$ cat src/rtl/path_delay_meter_pkg.sv
// Shared types and default constants for the path delay meter.
// Imported by path_delay_meter and path_sync2.
package path_meter_pkg;

  typedef enum logic [2:0] {
    IDLE,
    SETTLE,
    LAUNCH,
    WAIT,
    DONE
  } state_e;

  localparam int DEF_CNT_W      = 16;
  localparam int DEF_RUNS_LOG2  = 3;
  localparam int DEF_TIMEOUT    = 1023;
  localparam int DEF_SETTLE_CYC = 8;

endpackage

$ cat src/rtl/path_delay_meter_sync2.sv
// Two-flop synchronizer bringing the asynchronous path output into the clk domain.
// Both stages are kept and flagged ASYNC_REG so tools place them adjacently.
module path_sync2
  import path_meter_pkg::*;
(
  input  logic clk,
  input  logic rst_n,
  input  logic d,
  output logic q
);

  (* ASYNC_REG = "TRUE", keep = "true" *) logic meta_q;
  (* ASYNC_REG = "TRUE", keep = "true" *) logic sync_q;
  logic meta_d;
  logic sync_d;

  always_comb begin
    meta_d = d;
    sync_d = meta_q;
  end

  always_ff @(posedge clk or negedge rst_n) begin
    if (!rst_n) begin
      meta_q <= 1'b0;
      sync_q <= 1'b0;
    end else begin
      meta_q <= meta_d;
      sync_q <= sync_d;
    end
  end

  assign q = sync_q;

endmodule

$ cat src/rtl/path_delay_meter.sv
// Launch/capture controller: toggles pathInput, times the matching edge on pathResult
// over 2^RUNS_LOG2 runs. Optional min/max tracking under macro PATH_DELAY_MINMAX_EN.
module path_delay_meter
  import path_meter_pkg::*;
#(
  parameter int CNT_W      = DEF_CNT_W,
  parameter int RUNS_LOG2  = DEF_RUNS_LOG2,
  parameter int TIMEOUT    = DEF_TIMEOUT,
  parameter int SETTLE_CYC = DEF_SETTLE_CYC,
  parameter bit PATH_INV   = 1'b0
) (
  input  logic                       clk,
  input  logic                       rst_n,
  input  logic                       start,
  output logic                       pathInput,
  input  logic                       pathResult,
  output logic                       busy,
  output logic                       done,
  output logic                       timeout,
  output logic [CNT_W-1:0]           delayCycles,
  output logic [CNT_W+RUNS_LOG2-1:0] delaySum,
  output logic [CNT_W-1:0]           delayAvg
`ifdef PATH_DELAY_MINMAX_EN
  ,
  output logic [CNT_W-1:0]           minCycles,
  output logic [CNT_W-1:0]           maxCycles
`endif
);

  localparam int SUM_W = CNT_W + RUNS_LOG2;
  localparam int RUN_W = RUNS_LOG2 + 1;

  // The counter aborts on the edge where it would reach TIMEOUT.
  localparam logic [CNT_W-1:0] CNT_LAST    = CNT_W'(TIMEOUT - 1);
  localparam logic [CNT_W-1:0] SETTLE_LAST = CNT_W'(SETTLE_CYC - 1);
  localparam logic [CNT_W-1:0] CNT_ONE     = CNT_W'(1);
  localparam logic [RUN_W-1:0] RUN_LAST    = RUN_W'((1 << RUNS_LOG2) - 1);
  localparam logic [RUN_W-1:0] RUN_ONE     = RUN_W'(1);

  state_e             state_q, state_d;
  logic               path_in_q, path_in_d;
  logic [CNT_W-1:0]   cnt_q, cnt_d;
  logic [RUN_W-1:0]   run_q, run_d;
  logic               timeout_q, timeout_d;
  logic [CNT_W-1:0]   cycles_q, cycles_d;
  logic [SUM_W-1:0]   sum_q, sum_d;
  logic [CNT_W-1:0]   avg_q, avg_d;
`ifdef PATH_DELAY_MINMAX_EN
  logic [CNT_W-1:0]   min_q, min_d;
  logic [CNT_W-1:0]   max_q, max_d;
`endif

  logic sync_res;
  logic exp_lvl;
  logic match;

  path_sync2 u_sync (
    .clk   (clk),
    .rst_n (rst_n),
    .d     (pathResult),
    .q     (sync_res)
  );

  assign exp_lvl = path_in_q ^ PATH_INV;
  assign match   = (sync_res == exp_lvl);

  always_comb begin
    state_d   = state_q;
    path_in_d = path_in_q;
    cnt_d     = cnt_q;
    run_d     = run_q;
    timeout_d = timeout_q;
    cycles_d  = cycles_q;
    sum_d     = sum_q;
    avg_d     = avg_q;
`ifdef PATH_DELAY_MINMAX_EN
    min_d     = min_q;
    max_d     = max_q;
`endif

    case (state_q)
      IDLE: begin
        if (start) begin
          timeout_d = 1'b0;
          sum_d     = '0;
          run_d     = '0;
          cnt_d     = '0;
`ifdef PATH_DELAY_MINMAX_EN
          min_d     = '1;
          max_d     = '0;
`endif
          state_d   = SETTLE;
        end
      end

      SETTLE: begin
        if ((cnt_q >= SETTLE_LAST) && match) begin
          state_d = LAUNCH;
        end else if (cnt_q == CNT_LAST) begin
          cnt_d     = cnt_q + CNT_ONE;
          timeout_d = 1'b1;
          state_d   = DONE;
        end else begin
          cnt_d = cnt_q + CNT_ONE;
        end
      end

      LAUNCH: begin
        path_in_d = ~path_in_q;
        cnt_d     = '0;
        state_d   = WAIT;
      end

      WAIT: begin
        if (match) begin
          cycles_d = cnt_q;
          sum_d    = sum_q + SUM_W'(cnt_q);
          run_d    = run_q + RUN_ONE;
          cnt_d    = '0;
`ifdef PATH_DELAY_MINMAX_EN
          if (cnt_q < min_q) min_d = cnt_q;
          if (cnt_q > max_q) max_d = cnt_q;
`endif
          state_d  = (run_q == RUN_LAST) ? DONE : SETTLE;
        end else if (cnt_q == CNT_LAST) begin
          cnt_d     = cnt_q + CNT_ONE;
          timeout_d = 1'b1;
          state_d   = DONE;
        end else begin
          cnt_d = cnt_q + CNT_ONE;
        end
      end

      DONE: begin
        state_d = IDLE;
      end

      default: begin
        state_d = IDLE;
      end
    endcase

    // Average is refreshed on entry to DONE so it is valid alongside the done pulse.
    if ((state_q != DONE) && (state_d == DONE)) begin
      avg_d = CNT_W'(sum_d >> RUNS_LOG2);
    end
  end

  always_ff @(posedge clk or negedge rst_n) begin
    if (!rst_n) begin
      state_q   <= IDLE;
      path_in_q <= 1'b0;
      cnt_q     <= '0;
      run_q     <= '0;
      timeout_q <= 1'b0;
      cycles_q  <= '0;
      sum_q     <= '0;
      avg_q     <= '0;
`ifdef PATH_DELAY_MINMAX_EN
      min_q     <= '0;
      max_q     <= '0;
`endif
    end else begin
      state_q   <= state_d;
      path_in_q <= path_in_d;
      cnt_q     <= cnt_d;
      run_q     <= run_d;
      timeout_q <= timeout_d;
      cycles_q  <= cycles_d;
      sum_q     <= sum_d;
      avg_q     <= avg_d;
`ifdef PATH_DELAY_MINMAX_EN
      min_q     <= min_d;
      max_q     <= max_d;
`endif
    end
  end

  assign pathInput   = path_in_q;
  assign busy        = (state_q == SETTLE) || (state_q == LAUNCH) || (state_q == WAIT);
  assign done        = (state_q == DONE);
  assign timeout     = timeout_q;
  assign delayCycles = cycles_q;
  assign delaySum    = sum_q;
  assign delayAvg    = avg_q;
`ifdef PATH_DELAY_MINMAX_EN
  assign minCycles   = min_q;
  assign maxCycles   = max_q;
`endif

endmodule

$ cat config.mk
export PLATFORM = ihp-sg13g2
export DESIGN_NAME = path_delay_meter
export DESIGN_NICKNAME = d
export VERILOG_FILES = /design/src/rtl/path_delay_meter_pkg.sv /design/src/rtl/path_delay_meter_sync2.sv /design/src/rtl/path_delay_meter.sv
export SDC_FILE = /design/constraint.sdc
export NUM_CORES = 1
export LEC_CHECK = 0
export BUFFER_PORTS_ARGS = -buffer_cell sg13g2_buf_2
export CAP_MARGIN = 10
export CORE_ASPECT_RATIO = 0.9
export CORE_MARGIN = 20
export CORE_UTILIZATION = 59
export DETAILED_ROUTE_END_ITERATION = 7
export GPL_TIMING_DRIVEN = 0
export PLACE_DENSITY = 0.87
export SYNTH_ARGS = -nofsm -noshare
export SYNTH_HDL_FRONTEND = slang
export SYNTH_HIERARCHICAL = 1
export SYNTH_SLANG_ARGS = --single-unit
$ cat constraint.sdc
create_clock -name clk -period 3.03 [get_ports clk]
set_input_delay 0.606 -clock clk [delete_from_list [all_inputs] [get_ports clk]]
set_output_delay 0.606 -clock clk [all_outputs]
set_load 0.1 [all_outputs]
# After elaboration in Yosys (flattened, before gate mapping)
# Index checks and enable logic that the tools add are counted.
# Widths: inputs -> output; s select.
[classes]
bitwise = 1
reduce_logical = 12
n_mux = 21
n_div = 0
shift = 0
multipliers = 0
magnitude_cmp = 1
addsub = 3
eq_ne = 13
[op_table]
columns = ["operator", "n"]
rows = [
  ["$pmux 16 s4", 1],
  ["$mux 16", 3],
  ["$mux 19", 2],
  ["$pmux 19 s2", 1],
  ["$add 19x16->19", 1],
  ["$add 16x1->16 const B", 1],
  ["$eq 16x10->1 const B", 1],
  ["$ge 16x3->1 const B", 1],
  ["$mux 3", 5],
  ["$pmux 3 s4", 1],
  ["$mux 4", 2],
  ["$ne 2x2->1 const B", 4],
  ["$pmux 4 s2", 1],
  ["$eq 3x2->1 const B", 2],
  ["$eq 3x3->1 const B", 2],
  ["$reduce_and 3->1", 2],
  ["$add 4x1->4 const B", 1],
  ["$eq 4x3->1 const B", 1],
  ["$mux 1", 4],
  ["$reduce_and 4->1", 1],
  ["$reduce_bool 4->1", 1],
  ["$eq 3x1->1 const B", 1],
  ["$logic_not 3->1", 1],
  ["$ne 3x3->1 const B", 1],
  ["8 further kinds", 10],
]
[totals]
wordCells = 62
latch_bits = 0
mem_count = 0
ff_bits = 78
romBits = 0
mem_bits_rw = 0
input_bits = 4
out_inout_bits = 55

# Longest topological paths before layout
# Gate-level depths: netlist of run 1.
[logic_depth]
word_depth = 6
ltp_mapped = 14
mapped_depth_nobuf = 10

# By module
# Netlist of run 1, hierarchy kept.
[modules_own_cells]
columns = ["module", "area_per_inst_um2", "cells_each", "n_inst", "seq_area_each_um2"]
rows = [
  ["path_delay_meter", 7868.8, 513, 1, 3723.1],
  ["path_sync2", 105.2, 3, 1, 98.0],
]

# Least setup slack after synthesis of run 1
# Ideal clock, no wire load.
[synth_path]
path_kind = "reg2reg"
from = "register sum_q[2] (netlist: delaySum[2])"
to = "register avg_q[14] (netlist: delayAvg[14])"
path_slack_ns = 0.914
required_ns = 2.904
setup_ns = 0.126
arrival_ns = 1.990
n_path_buf = 1
path_stages_with_launch = 12
cell_sequence = "dfrbpq_1 or2_1 nor2b_1 a221oi_1 buf_2 o21ai_1 a21o_1 a221oi_1 nor4_1 nor3_2 mux2_2 mux2_1"
[synth_via]
elab_chain_cells = 3
[synth_lines]
columns = ["element", "line", "rtl"]
rows = [
  ["start, declared", "path_delay_meter.sv:46", "logic [SUM_W-1:0] sum_q, sum_d;"],
  ["start signal, assigned", "path_delay_meter.sv:170", "sum_q <= sum_d;"],
  ["$add 19x16->19", "path_delay_meter.sv:117", "sum_d = sum_q + SUM_W'(cnt_q);"],
  ["$mux 19", "path_delay_meter.sv:115", "if (match) begin"],
  ["$pmux 19 s2", "path_delay_meter.sv:81", "case (state_q)"],
  ["net sum_d[17]", "path_delay_meter.sv:46", ""],
  ["end signal, assigned", "path_delay_meter.sv:171", "avg_q <= avg_d;"],
  ["end, declared", "path_delay_meter.sv:47", "logic [CNT_W-1:0] avg_q, avg_d;"],
]
# The timed path passes the listed nets, and every way through them passes these cells. The select of a mux whose other input is x is not followed.
# A chain may end at the register's enable or synchronous reset.

# Worst setup path after layout of run 1
[layout_path]
from = "register cnt_q[7]"
to = "register avg_q[12] (netlist: delayAvg[12])"
[layout_via]
elab_chain_cells = 6
word_cells_on_any_way = 12
[layout_lines]
columns = ["element", "line", "rtl"]
rows = [
  ["start, declared", "path_delay_meter.sv:42", "logic [CNT_W-1:0] cnt_q, cnt_d;"],
  ["start signal, assigned", "path_delay_meter.sv:166", "cnt_q <= cnt_d;"],
  ["$ge 16x3->1 or $eq 16x10->1 (tied branches)", "path_delay_meter.sv:97, path_delay_meter.sv:99, path_delay_meter.sv:125", ""],
  ["$logic_and 1x1->1 or $mux 3 (tied branches)", "path_delay_meter.sv:97, path_delay_meter.sv:99, path_delay_meter.sv:125", ""],
  ["$mux 3 (on tied branches)", "path_delay_meter.sv:97, path_delay_meter.sv:115", ""],
  ["$pmux 3 s4 (*)", "path_delay_meter.sv:81", ""],
  ["net state_d[2]", "path_delay_meter.sv:40", "state_e state_q, state_d;"],
  ["$eq 3x3->1 (*)", "path_delay_meter.sv:144", "if ((state_q != DONE) && (state_d == DONE)) begin"],
  ["$logic_and 1x1->1 (*)", "path_delay_meter.sv:144", ""],
]
# Mark *: on every way through the listed nets, which the timed path passes. The rest lies on a longest branch. The select of a mux whose other input is x is not followed.

==> results.json, run 1 <==
{
  "crit_type": "flop to flop",
  "cts.reportedPaths.clkPinSlew_ns": 0.03,
  "fin_nets": 633,
  "fin_worst_skew_ns": 0.00607,
  "status": "complete, but fails checks",
  "route.detailed.drc": 0,
  "relSlewSlack": 0.733,
  "io_pins": 59,
  "fillers": 619,
  "leakage_nw": 284,
  "die_h_um": 150,
  "syn_avg_cell_area_um2": 15.5,
  "post_drt_wl_per_cell_um": 26.3,
  "core-area_mm2": 0.0129,
  "overflow": 0,
  "drv_fanout": 1,
  "vias": 4150,
  "vdd_ir_drop_max_mv": 6.64,
  "num_rows": 28,
  "via_per_inst": 6.60,
  "areaGrowthSynthToFinish_pct": 15.0,
  "yosys_warnings": 4,
  "hold_violations": 0,
  "cts_buffers": 17,
  "place_hpwl_um": 12700,
  "drive_gt1_frac": 0.137,
  "antenna_found_initial": 0,
  "firstDrtPassIters": 4,
  "path_max_fanout": 8,
  "syn_area_mm2": 0.00797,
  "die_area_mm2": 0.0244,
  "worst_pin_slew_ns": 0.669,
  "drt-metal2-wl_um": 7960,
  "clk_latency_ns": 0.34,
  "ctsHoldBuffers": 0,
  "die_w_um": 162,
  "start_util": 0.617,
  "clock-root-buffer": "buf_4",
  "dp_slack_ns": 0.454,
  "start_kind": "flop",
  "timing.setup.tns_ns": 0,
  "violations": "max-fanout violations",
  "taps": 0,
  "drt-total-wl_um": 16600,
  "drtIter0Drc": 371,
  "rsz0062_at_grt": "false",
  "ant_nets": 0,
  "finalCriticalPeriod_ns": 2.63,
  "ctsHtreeMaxLevel": 4,
  "cts_max_path_buffers": 2,
  "max_freq_ghz": 0.381,
  "diodes": 0,
  "maxCapViolations": 0,
  "grt_usage": 0.0933,
  "post-route-cell-area_mm2": 0.00916,
  "grt_pass1_vias": 3952,
  "synth_cells": 515,
  "cts_resized": 0,
  "critPathLaunch": "cnt_q[7]$_DFFE_PN0P_",
  "finalWeightedCongestion": 0.500,
  "worst_slack_ns": 0.405,
  "hold_start": "u_sync/meta_q$_DFF_PN0_",
  "min_path_type": "flop to flop",
  "arrival_ns": 2.84,
  "critical_path.endpoint_type": "flop",
  "p_per_area_mw_per_mm2": 383,
  "wl_metal4_um": 1270,
  "syn-num-nets": 519,
  "grt_pass1_wl_um": 25700,
  "placed_area_mm2": 0.00876,
  "cts_tree": "built",
  "port_buffers": 58,
  "cp.required_ns": 3.25,
  "postCtsSetupRepairBufs": 0,
  "finalMaxSlewViolations": 0,
  "fin_crit_sh": 0.866,
  "cts_sinks": 78,
  "grt_max_degree": 17,
  "wl_metal3_um": 7290,
  "setup_viol": 0,
  "worstReg2RegStart": "cnt_q[7]$_DFFE_PN0P_"
}
## flip-flops by register name (all words and copies together) (netlist names)
register       cells
delaySum          19
cnt_q             16
delayAvg          16
delayCycles       16
run_q              4
state_q            3
pathInput          1
timeout            1
u_sync/meta_q      1
u_sync/q           1
## power by group
| group | internal, W | total, W | switching, W |
|---|---|---|---|
| clock network | 0.000400 | 0.000660 | 0.000260 |
| logic | 0.000304 | 0.00117 | 0.000864 |
| registers | 0.00161 | 0.00168 | 0.0000737 |
| total | 0.00231 | 0.00351 | 0.00120 |
## layout by cell type (no fill, tap or decap)
cell type and n:
buf_4 1, xor2_1 5, a221oi_1 7, nand3_1 25, a21oi_1 29, nor2_1 44
or2_1 13, nor4_1 9, nand3b_1 5, a22oi_1 7, mux2_2 1, or3_1 3
buf_2 64, inv_2 1, and4_1 2, nor2b_1 3, inv_1 32, buf_8 18
or4_1 1, nor3_1 18, nand2b_1 3, nor3_2 1, mux4_1 1, xnor2_1 7
and3_1 5, nand4_1 2, mux2_1 23, o21ai_1 80, nand2_1 49, dfrbpq_1 78
a21o_1 10, and2_1 12, buf_1 70
## path summary, 6_finish.rpt
check	endpoint	slack, ns	cells past startpoint
worst max register to register	delayAvg[12]$_DFFE_PN0P_	0.40	12
worst min-delay path	u_sync/q$_DFF_PN0_	0.19	0
max in group asynchronous	delayCycles[4]$_DFFE_PN0P_	1.90	4
worst max-delay path	delayAvg[12]$_DFFE_PN0P_	0.40	12
worst min register to register	u_sync/q$_DFF_PN0_	0.19	0
min in group asynchronous	state_q[2]$_DFF_PN0_	0.80	3
## per-layer routing
metal,up-vias,GRT usage,part of all wire
Metal3,214,0.148,0.44
Metal5,-,0,0.0022
Metal2,1870,0.227,0.48
Metal1,2062,-,-
Metal4,4,0.0100,0.077
## stage by stage
stage	power [W]	std cells	hold WS [ns]	util
final	0.00351	629	0.194	0.710
after global routing	0.00364	629	0.201	0.710
after CTS	0.00352	629	0.195	0.710
after detailed placement	0.00285	610	0.185	0.679
after global placement	0.00277	573	0.185	0.658
after floorplan	0.00254	515	0.184	-
## worst max-delay path, stage by stage (launching register included)
cell and delay (ns):
dfrbpq_1 0.20, buf_1 0.11, buf_1 0.16, nor4_1 0.19
nand3b_1 0.15, o21ai_1 0.17, inv_1 0.09, nor2_1 0.29
a22oi_1 0.27, inv_1 0.27, buf_2 0.16, buf_1 0.23
mux2_1 0.22
## layout make-up
| cell class | instances | area [µm²] | share of cell area |
|---|---|---|---|
| inverter | 31 | 171 | 0.0186 |
| timing repair buffer | 95 | 795 | 0.0867 |
| multi-input combinational | 365 | 3630 | 0.397 |
| clock inverter | 2 | 10.9 | 0.00119 |
| clock buffer | 17 | 392 | 0.0428 |
| buffer | 41 | 341 | 0.0372 |
| sequential | 78 | 3820 | 0.417 |
Note: power is estimated with default switching activity, not from simulation.
==> inputs of run 2 (changes only) <==
--- a/config.mk
+++ b/config.mk
@@ -9,10 +9,10 @@
 export CAP_MARGIN = 10
 export CORE_ASPECT_RATIO = 0.9
 export CORE_MARGIN = 20
-export CORE_UTILIZATION = 59
+export CORE_UTILIZATION = 58
 export DETAILED_ROUTE_END_ITERATION = 7
 export GPL_TIMING_DRIVEN = 0
-export PLACE_DENSITY = 0.87
+export PLACE_DENSITY = 0.86
 export SYNTH_ARGS = -nofsm -noshare
 export SYNTH_HDL_FRONTEND = slang
 export SYNTH_HIERARCHICAL = 1
==> constraint.sdc (replaced) <==
create_clock -name clk -period 2.45 [get_ports clk]
set_input_delay 0.49 -clock clk [delete_from_list [all_inputs] [get_ports clk]]
set_output_delay 0.49 -clock clk [all_outputs]
set_load 0.1 [all_outputs]
==> run 2 against run 1 <==
Against the previous run: the run still ends with max-fanout violations unresolved; clock power grew 23%; sequential power increased by 24%; die area up 1.3%; count of clock-buffer cells in the layout unchanged; power up 24%; cell area is 0.48% higher; register-to-register slack got worse by 0.28 ns; core utilization decreased by 0.50 points; cell count grew 0.48%; highest routed layer unchanged.
==> results.json, run 2 (same netlist as run 1, synthesis figures left out) <==
{
  "status": "complete, but fails checks",
  "vias": 4204,
  "cp_slowest_stage_delay_ns": 0.26,
  "start_util": 0.610,
  "place_hpwl_um": 13000,
  "cts.reportedPaths.clkPinSlew_ns": 0.03,
  "grt_usage": 0.0924,
  "path_max_fanout": 8,
  "overflow": 0,
  "post_drt_wl_per_cell_um": 26.4,
  "max_freq_ghz": 0.429,
  "finalWeightedCongestion": 0.500,
  "cts_sinks": 78,
  "layout_common_cells": "o21ai_1, dfrbpq_1, buf_1, buf_2, nand2_1",
  "arrival_ns": 2.54,
  "start_kind": "flop",
  "path_cells": "buf_8 > buf_1 > nor2_1 > a21oi_1 > a221oi_1 > buf_2 > o21ai_1 > a21o_1 > a221oi_1 > buf_2 > mux4_1 > inv_1 > o21ai_1 > mux2_1",
  "largest_reg_flops": 19,
  "die_h_um": 151,
  "crit_type": "flop to flop",
  "drtIter0Drc": 287,
  "die_w_um": 164,
  "timing.setup.tns_ns": 0,
  "hold_violations": 0,
  "maxCapViolations": 0,
  "drv_fanout": 1,
  "violations": "max-fanout violations",
  "p_per_area_mw_per_mm2": 471,
  "num_rows": 28,
  "finalMaxSlewViolations": 0,
  "min_path_type": "flop to flop",
  "fin_util": 0.705,
  "cts_tree": "built",
  "layout_commonest_cell": "o21ai_1",
  "dp_slack_ns": -0.0817,
  "clk_latency_ns": 0.33,
  "io_pins": 59,
  "worst_pin_slew_ns": 0.693,
  "leakage_nw": 299,
  "clock-root-buffer": "buf_4",
  "drt-total-wl_um": 16700,
  "relSlewSlack": 0.724,
  "drive_gt1_frac": 0.146,
  "fin_nets": 636,
  "via_per_inst": 6.65,
  "cts_max_path_buffers": 2,
  "grt_pass1_wl_um": 25800,
  "antenna_found_initial": 0,
  "crit_slowest_cell": "a221oi_1",
  "fillers": 602,
  "grt_pass1_vias": 3857,
  "firstDrtPassIters": 5,
  "port_buffers": 58,
  "ant_nets": 0,
  "fin_worst_skew_ns": 0.00464,
  "ctsHtreeMaxLevel": 4,
  "route.detailed.drc": 0,
  "core-area_mm2": 0.0131,
  "vdd_ir_drop_max_mv": 5.47,
  "cts_buffers": 17,
  "setup_viol": 0,
  "areaGrowthSynthToFinish_pct": 15.6,
  "finalCriticalPeriod_ns": 2.33,
  "cp.required_ns": 2.66,
  "worst_slack_ns": 0.121,
  "grt_max_degree": 17,
  "diodes": 0,
  "fin_crit_sh": 0.951,
  "die_area_mm2": 0.0247,
  "critical_path.endpoint_type": "flop",
  "taps": 0,
  "rsz0062_at_grt": "false"
}
[run 2: worst paths after layout]
| path | start | to | slack, ns | depth (start not counted) |
|---|---|---|---|---|
| min | u_sync/meta_q$_DFF_PN0_ | u_sync/q$_DFF_PN0_ | 0.20 | 0 |
| max in group asynchronous | rst_n | cnt_q[3]$_DFFE_PN0P_ | 1.33 | 5 |
| max reg2reg | cnt_q[1]$_DFFE_PN0P_ | delayAvg[12]$_DFFE_PN0P_ | 0.12 | 14 |
| min reg2reg | u_sync/meta_q$_DFF_PN0_ | u_sync/q$_DFF_PN0_ | 0.20 | 0 |
| min in group asynchronous | rst_n | delaySum[12]$_DFF_PN0_ | 0.61 | 3 |
| max | cnt_q[1]$_DFFE_PN0P_ | delayAvg[12]$_DFFE_PN0P_ | 0.12 | 14 |
[run 2: critical path, delay by kind of cell (launching register included)]
kind | cells | cell delay, ns
AND/OR/NAND/NOR | 1 | 0.09
AO/OA/AOI/OAI | 6 | 0.98
multiplexers | 2 | 0.38
buffers and inverters | 5 | 0.58
flip-flops | 1 | 0.19
[run 2: per-stage QoR]
stage          hold WS [ns]  cells  power, W  cell area [µm²]
2_1_floorplan         0.184    515   0.00314             7970
3_3_place_gp          0.186    573   0.00343             8490
3_5_place_dp          0.188    611   0.00353             8770
4_1_cts               0.198    630   0.00435             9180
5_1_grt               0.204    632   0.00451             9210
6_report              0.197    632   0.00434             9210
[run 2: what timing repair did]
item | in CTS | in global routing
endpoints found under the setup margin | 7 | 13
pin swaps | 0 | 1
resized for setup | 1 | 4
hold buffers | 0 | 0
setup buffers | 0 | 2
cloned | 0 | 0
[run 2: where the power goes]
part	internal, W	total [W]	switching (W)
logic	0.000378	0.00145	0.00107
clock network	0.000494	0.000815	0.000321
registers	0.00199	0.00208	0.0000895
total	0.00286	0.00434	0.00148
[run 2: per-layer routing]
| layer | vias up | wire length (µm) | global-route usage |
|---|---|---|---|
| Metal5 | - | 37 | 0 |
| Metal4 | 4 | 1180 | 0.000379 |
| Metal3 | 248 | 7200 | 0.143 |
| Metal2 | 1875 | 8280 | 0.238 |
| Metal1 | 2077 | - | - |
[run 2: final cells by class]
cell class	count	area, µm²	area share
Multi-Input combinational cell	365	3650	0.396
Timing Repair Buffer	98	822	0.0893
Clock buffer	17	392	0.0426
Clock inverter	2	10.9	0.00118
Buffer	41	341	0.0370
Inverter	31	172	0.0187
Sequential cell	78	3820	0.415
==> inputs of run 3 (changes only) <==
--- a/config.mk
+++ b/config.mk
@@ -10,6 +10,7 @@
 export CORE_ASPECT_RATIO = 0.9
 export CORE_MARGIN = 20
 export CORE_UTILIZATION = 58
+export CTS_BUF_LIST = sg13g2_buf_16
 export DETAILED_ROUTE_END_ITERATION = 7
 export GPL_TIMING_DRIVEN = 0
 export PLACE_DENSITY = 0.86
==> run 3 against run 2 <==
Against the previous run: the run still ends with max-fanout violations unresolved; clock power increased by 73%; die area unchanged; register-to-register slack worse by 0.03 ns; core utilization rose by 2.9 points; global-route usage about the same; critical path type unchanged; critical endpoint unchanged; highest routed layer unchanged.
==> results.json, run 3 (same netlist as run 1, synthesis figures left out) <==
{
  "crit_type": "flop to flop",
  "path_max_fanout": 8,
  "grt_pass1_wl_um": 25800,
  "io_pins": 59,
  "layout_commonest_cell": "o21ai_1",
  "setup_viol": 0,
  "drtIter0Drc": 292,
  "clock-root-buffer": "buf_16",
  "post_drt_wl_per_cell_um": 26.6,
  "maxCapViolations": 0,
  "overflow": 0,
  "switching_share": 0.318,
  "core-area_mm2": 0.0131,
  "p_per_area_mw_per_mm2": 516,
  "firstDrtPassIters": 5,
  "num_rows": 28,
  "dp_slack_ns": -0.0817,
  "antenna_found_initial": 0,
  "vdd_ir_drop_max_mv": 8.49,
  "p_int_w": 0.00337,
  "start_util": 0.610,
  "holdWs_ns": 0.194,
  "holdPathStages": 0,
  "placed_area_mm2": 0.00877,
  "cp.required_ns": 2.54,
  "hold_start": "u_sync/meta_q$_DFF_PN0_",
  "areaGrowthSynthToFinish_pct": 20.3,
  "grt_pass1_vias": 3891,
  "place_hpwl_um": 13000,
  "ant_nets": 0,
  "port_buffers": 58,
  "die_w_um": 164,
  "hold_violations": 0,
  "fin_nets": 636,
  "p_comb_frac": 0.294,
  "drive_gt1_frac": 0.146,
  "drt-total-wl_um": 16800,
  "cts_max_path_buffers": 2,
  "layout_common_cells": "o21ai_1, dfrbpq_1, buf_1, buf_2, nand2_1",
  "largest_reg_flops": 19,
  "via_per_inst": 6.72,
  "cts_tree": "built",
  "drv_fanout": 1,
  "start_kind": "flop",
  "r2r_end": "delayAvg[12]$_DFFE_PN0P_",
  "hold_end": "u_sync/q$_DFF_PN0_",
  "cts.reportedPaths.clkPinSlew_ns": 0.02,
  "clk_latency_ns": 0.21,
  "route.detailed.drc": 0,
  "worst_slack_ns": 0.0872,
  "worstReg2RegStart": "cnt_q[2]$_DFFE_PN0P_",
  "leakage_nw": 289,
  "critical_path.endpoint_type": "flop",
  "finalWeightedCongestion": 0.500,
  "grt_max_degree": 17,
  "cts_sinks": 78,
  "worst_pin_slew_ns": 0.725,
  "pwr-share-seq": 0.422,
  "p_clk_frac": 0.284,
  "fin_worst_skew_ns": 0.00706,
  "rrSetupSlack_ns": 0.09,
  "fin_crit_sh": 0.964,
  "total_power_w": 0.00494,
  "grt_usage": 0.0927,
  "arrival_ns": 2.45,
  "max_freq_ghz": 0.423,
  "die_area_mm2": 0.0247,
  "post-route-cell-area_mm2": 0.00959,
  "taps": 0,
  "finalCriticalPeriod_ns": 2.36,
  "cts_buffers": 17,
  "status": "complete, but fails checks",
  "violations": "max-fanout violations",
  "min_path_type": "flop to flop",
  "finalMaxSlewViolations": 0,
  "vias": 4247,
  "die_h_um": 151,
  "r2r_cells": 14,
  "diodes": 0,
  "relSlewSlack": 0.711,
  "power.switching_w": 0.00157,
  "ctsHtreeMaxLevel": 4
}
-- run 3: final cells by class --
class | count | area, µm²
plain buffers | 41 | 341
clock buffers | 17 | 771
clock inverters | 2 | 10.9
fillers | 565 | 3470
inverters | 31 | 172
multi-input cells | 365 | 3650
flip-flops and latches | 78 | 3820
repair buffers | 98 | 822
-- run 3: timing repair --
action,4_1_cts,5_1_grt
pin swaps,0,1
setup endpoints to repair,7,13
setup buffers,0,2
hold buffers,0,0
resized for setup,1,4
-- run 3: critical path: stages, from the launching register on --
cell      delay [ns]
dfrbpq_1        0.18
buf_8           0.08
buf_1           0.13
or2_1           0.15
nor2b_1         0.09
a221oi_1        0.21
buf_2           0.15
o21ai_1         0.14
a21o_1          0.17
a221oi_1        0.27
buf_2           0.16
mux4_1          0.22
inv_1           0.06
o21ai_1         0.08
mux2_1          0.15
-- run 3: worst max path at each step --
stage / cells after the start / start / end
2_1_floorplan: 11 / delaySum[2]$_DFFE_PN0P_ / delayAvg[14]$_DFFE_PN0P_
3_3_place_gp: 12 / start / delayAvg[12]$_DFFE_PN0P_
3_5_place_dp: 12 / cnt_q[14]$_DFFE_PN0P_ / delayAvg[12]$_DFFE_PN0P_
4_1_cts: 13 / cnt_q[1]$_DFFE_PN0P_ / delayAvg[14]$_DFFE_PN0P_
5_1_grt: 14 / cnt_q[1]$_DFFE_PN0P_ / delayAvg[12]$_DFFE_PN0P_
6_report: 14 / cnt_q[2]$_DFFE_PN0P_ / delayAvg[12]$_DFFE_PN0P_
-- run 3: per-stage QoR --
stage	TNS, ns	instances	utilization
floorplan	0	515	-
global placement	0	573	0.651
detailed placement	-0.410	611	0.672
CTS	0	630	0.732
global route	-0.0190	632	0.734
finish	0	632	0.734
-- run 3: power by group through the flow --
stage	logic [W]	registers (W)	clock network (W)
5_1_grt	0.00155	0.00210	0.00147
4_1_cts	0.00145	0.00208	0.00142
6_report	0.00145	0.00208	0.00141
3_5_place_dp	0.00143	0.00210	0
2_1_floorplan	0.000601	0.00254	0
3_3_place_gp	0.00134	0.00209	0
-- run 3: metal layers --
layer   global-route usage  routed length, µm  up-vias  part of all wire
Metal1                   -                  -     2081                 -
Metal4             0.00398               1200        6             0.072
Metal2               0.235               8280     1909              0.49
Metal3               0.144               7320      251              0.43
Metal5                   0                 37        -            0.0022
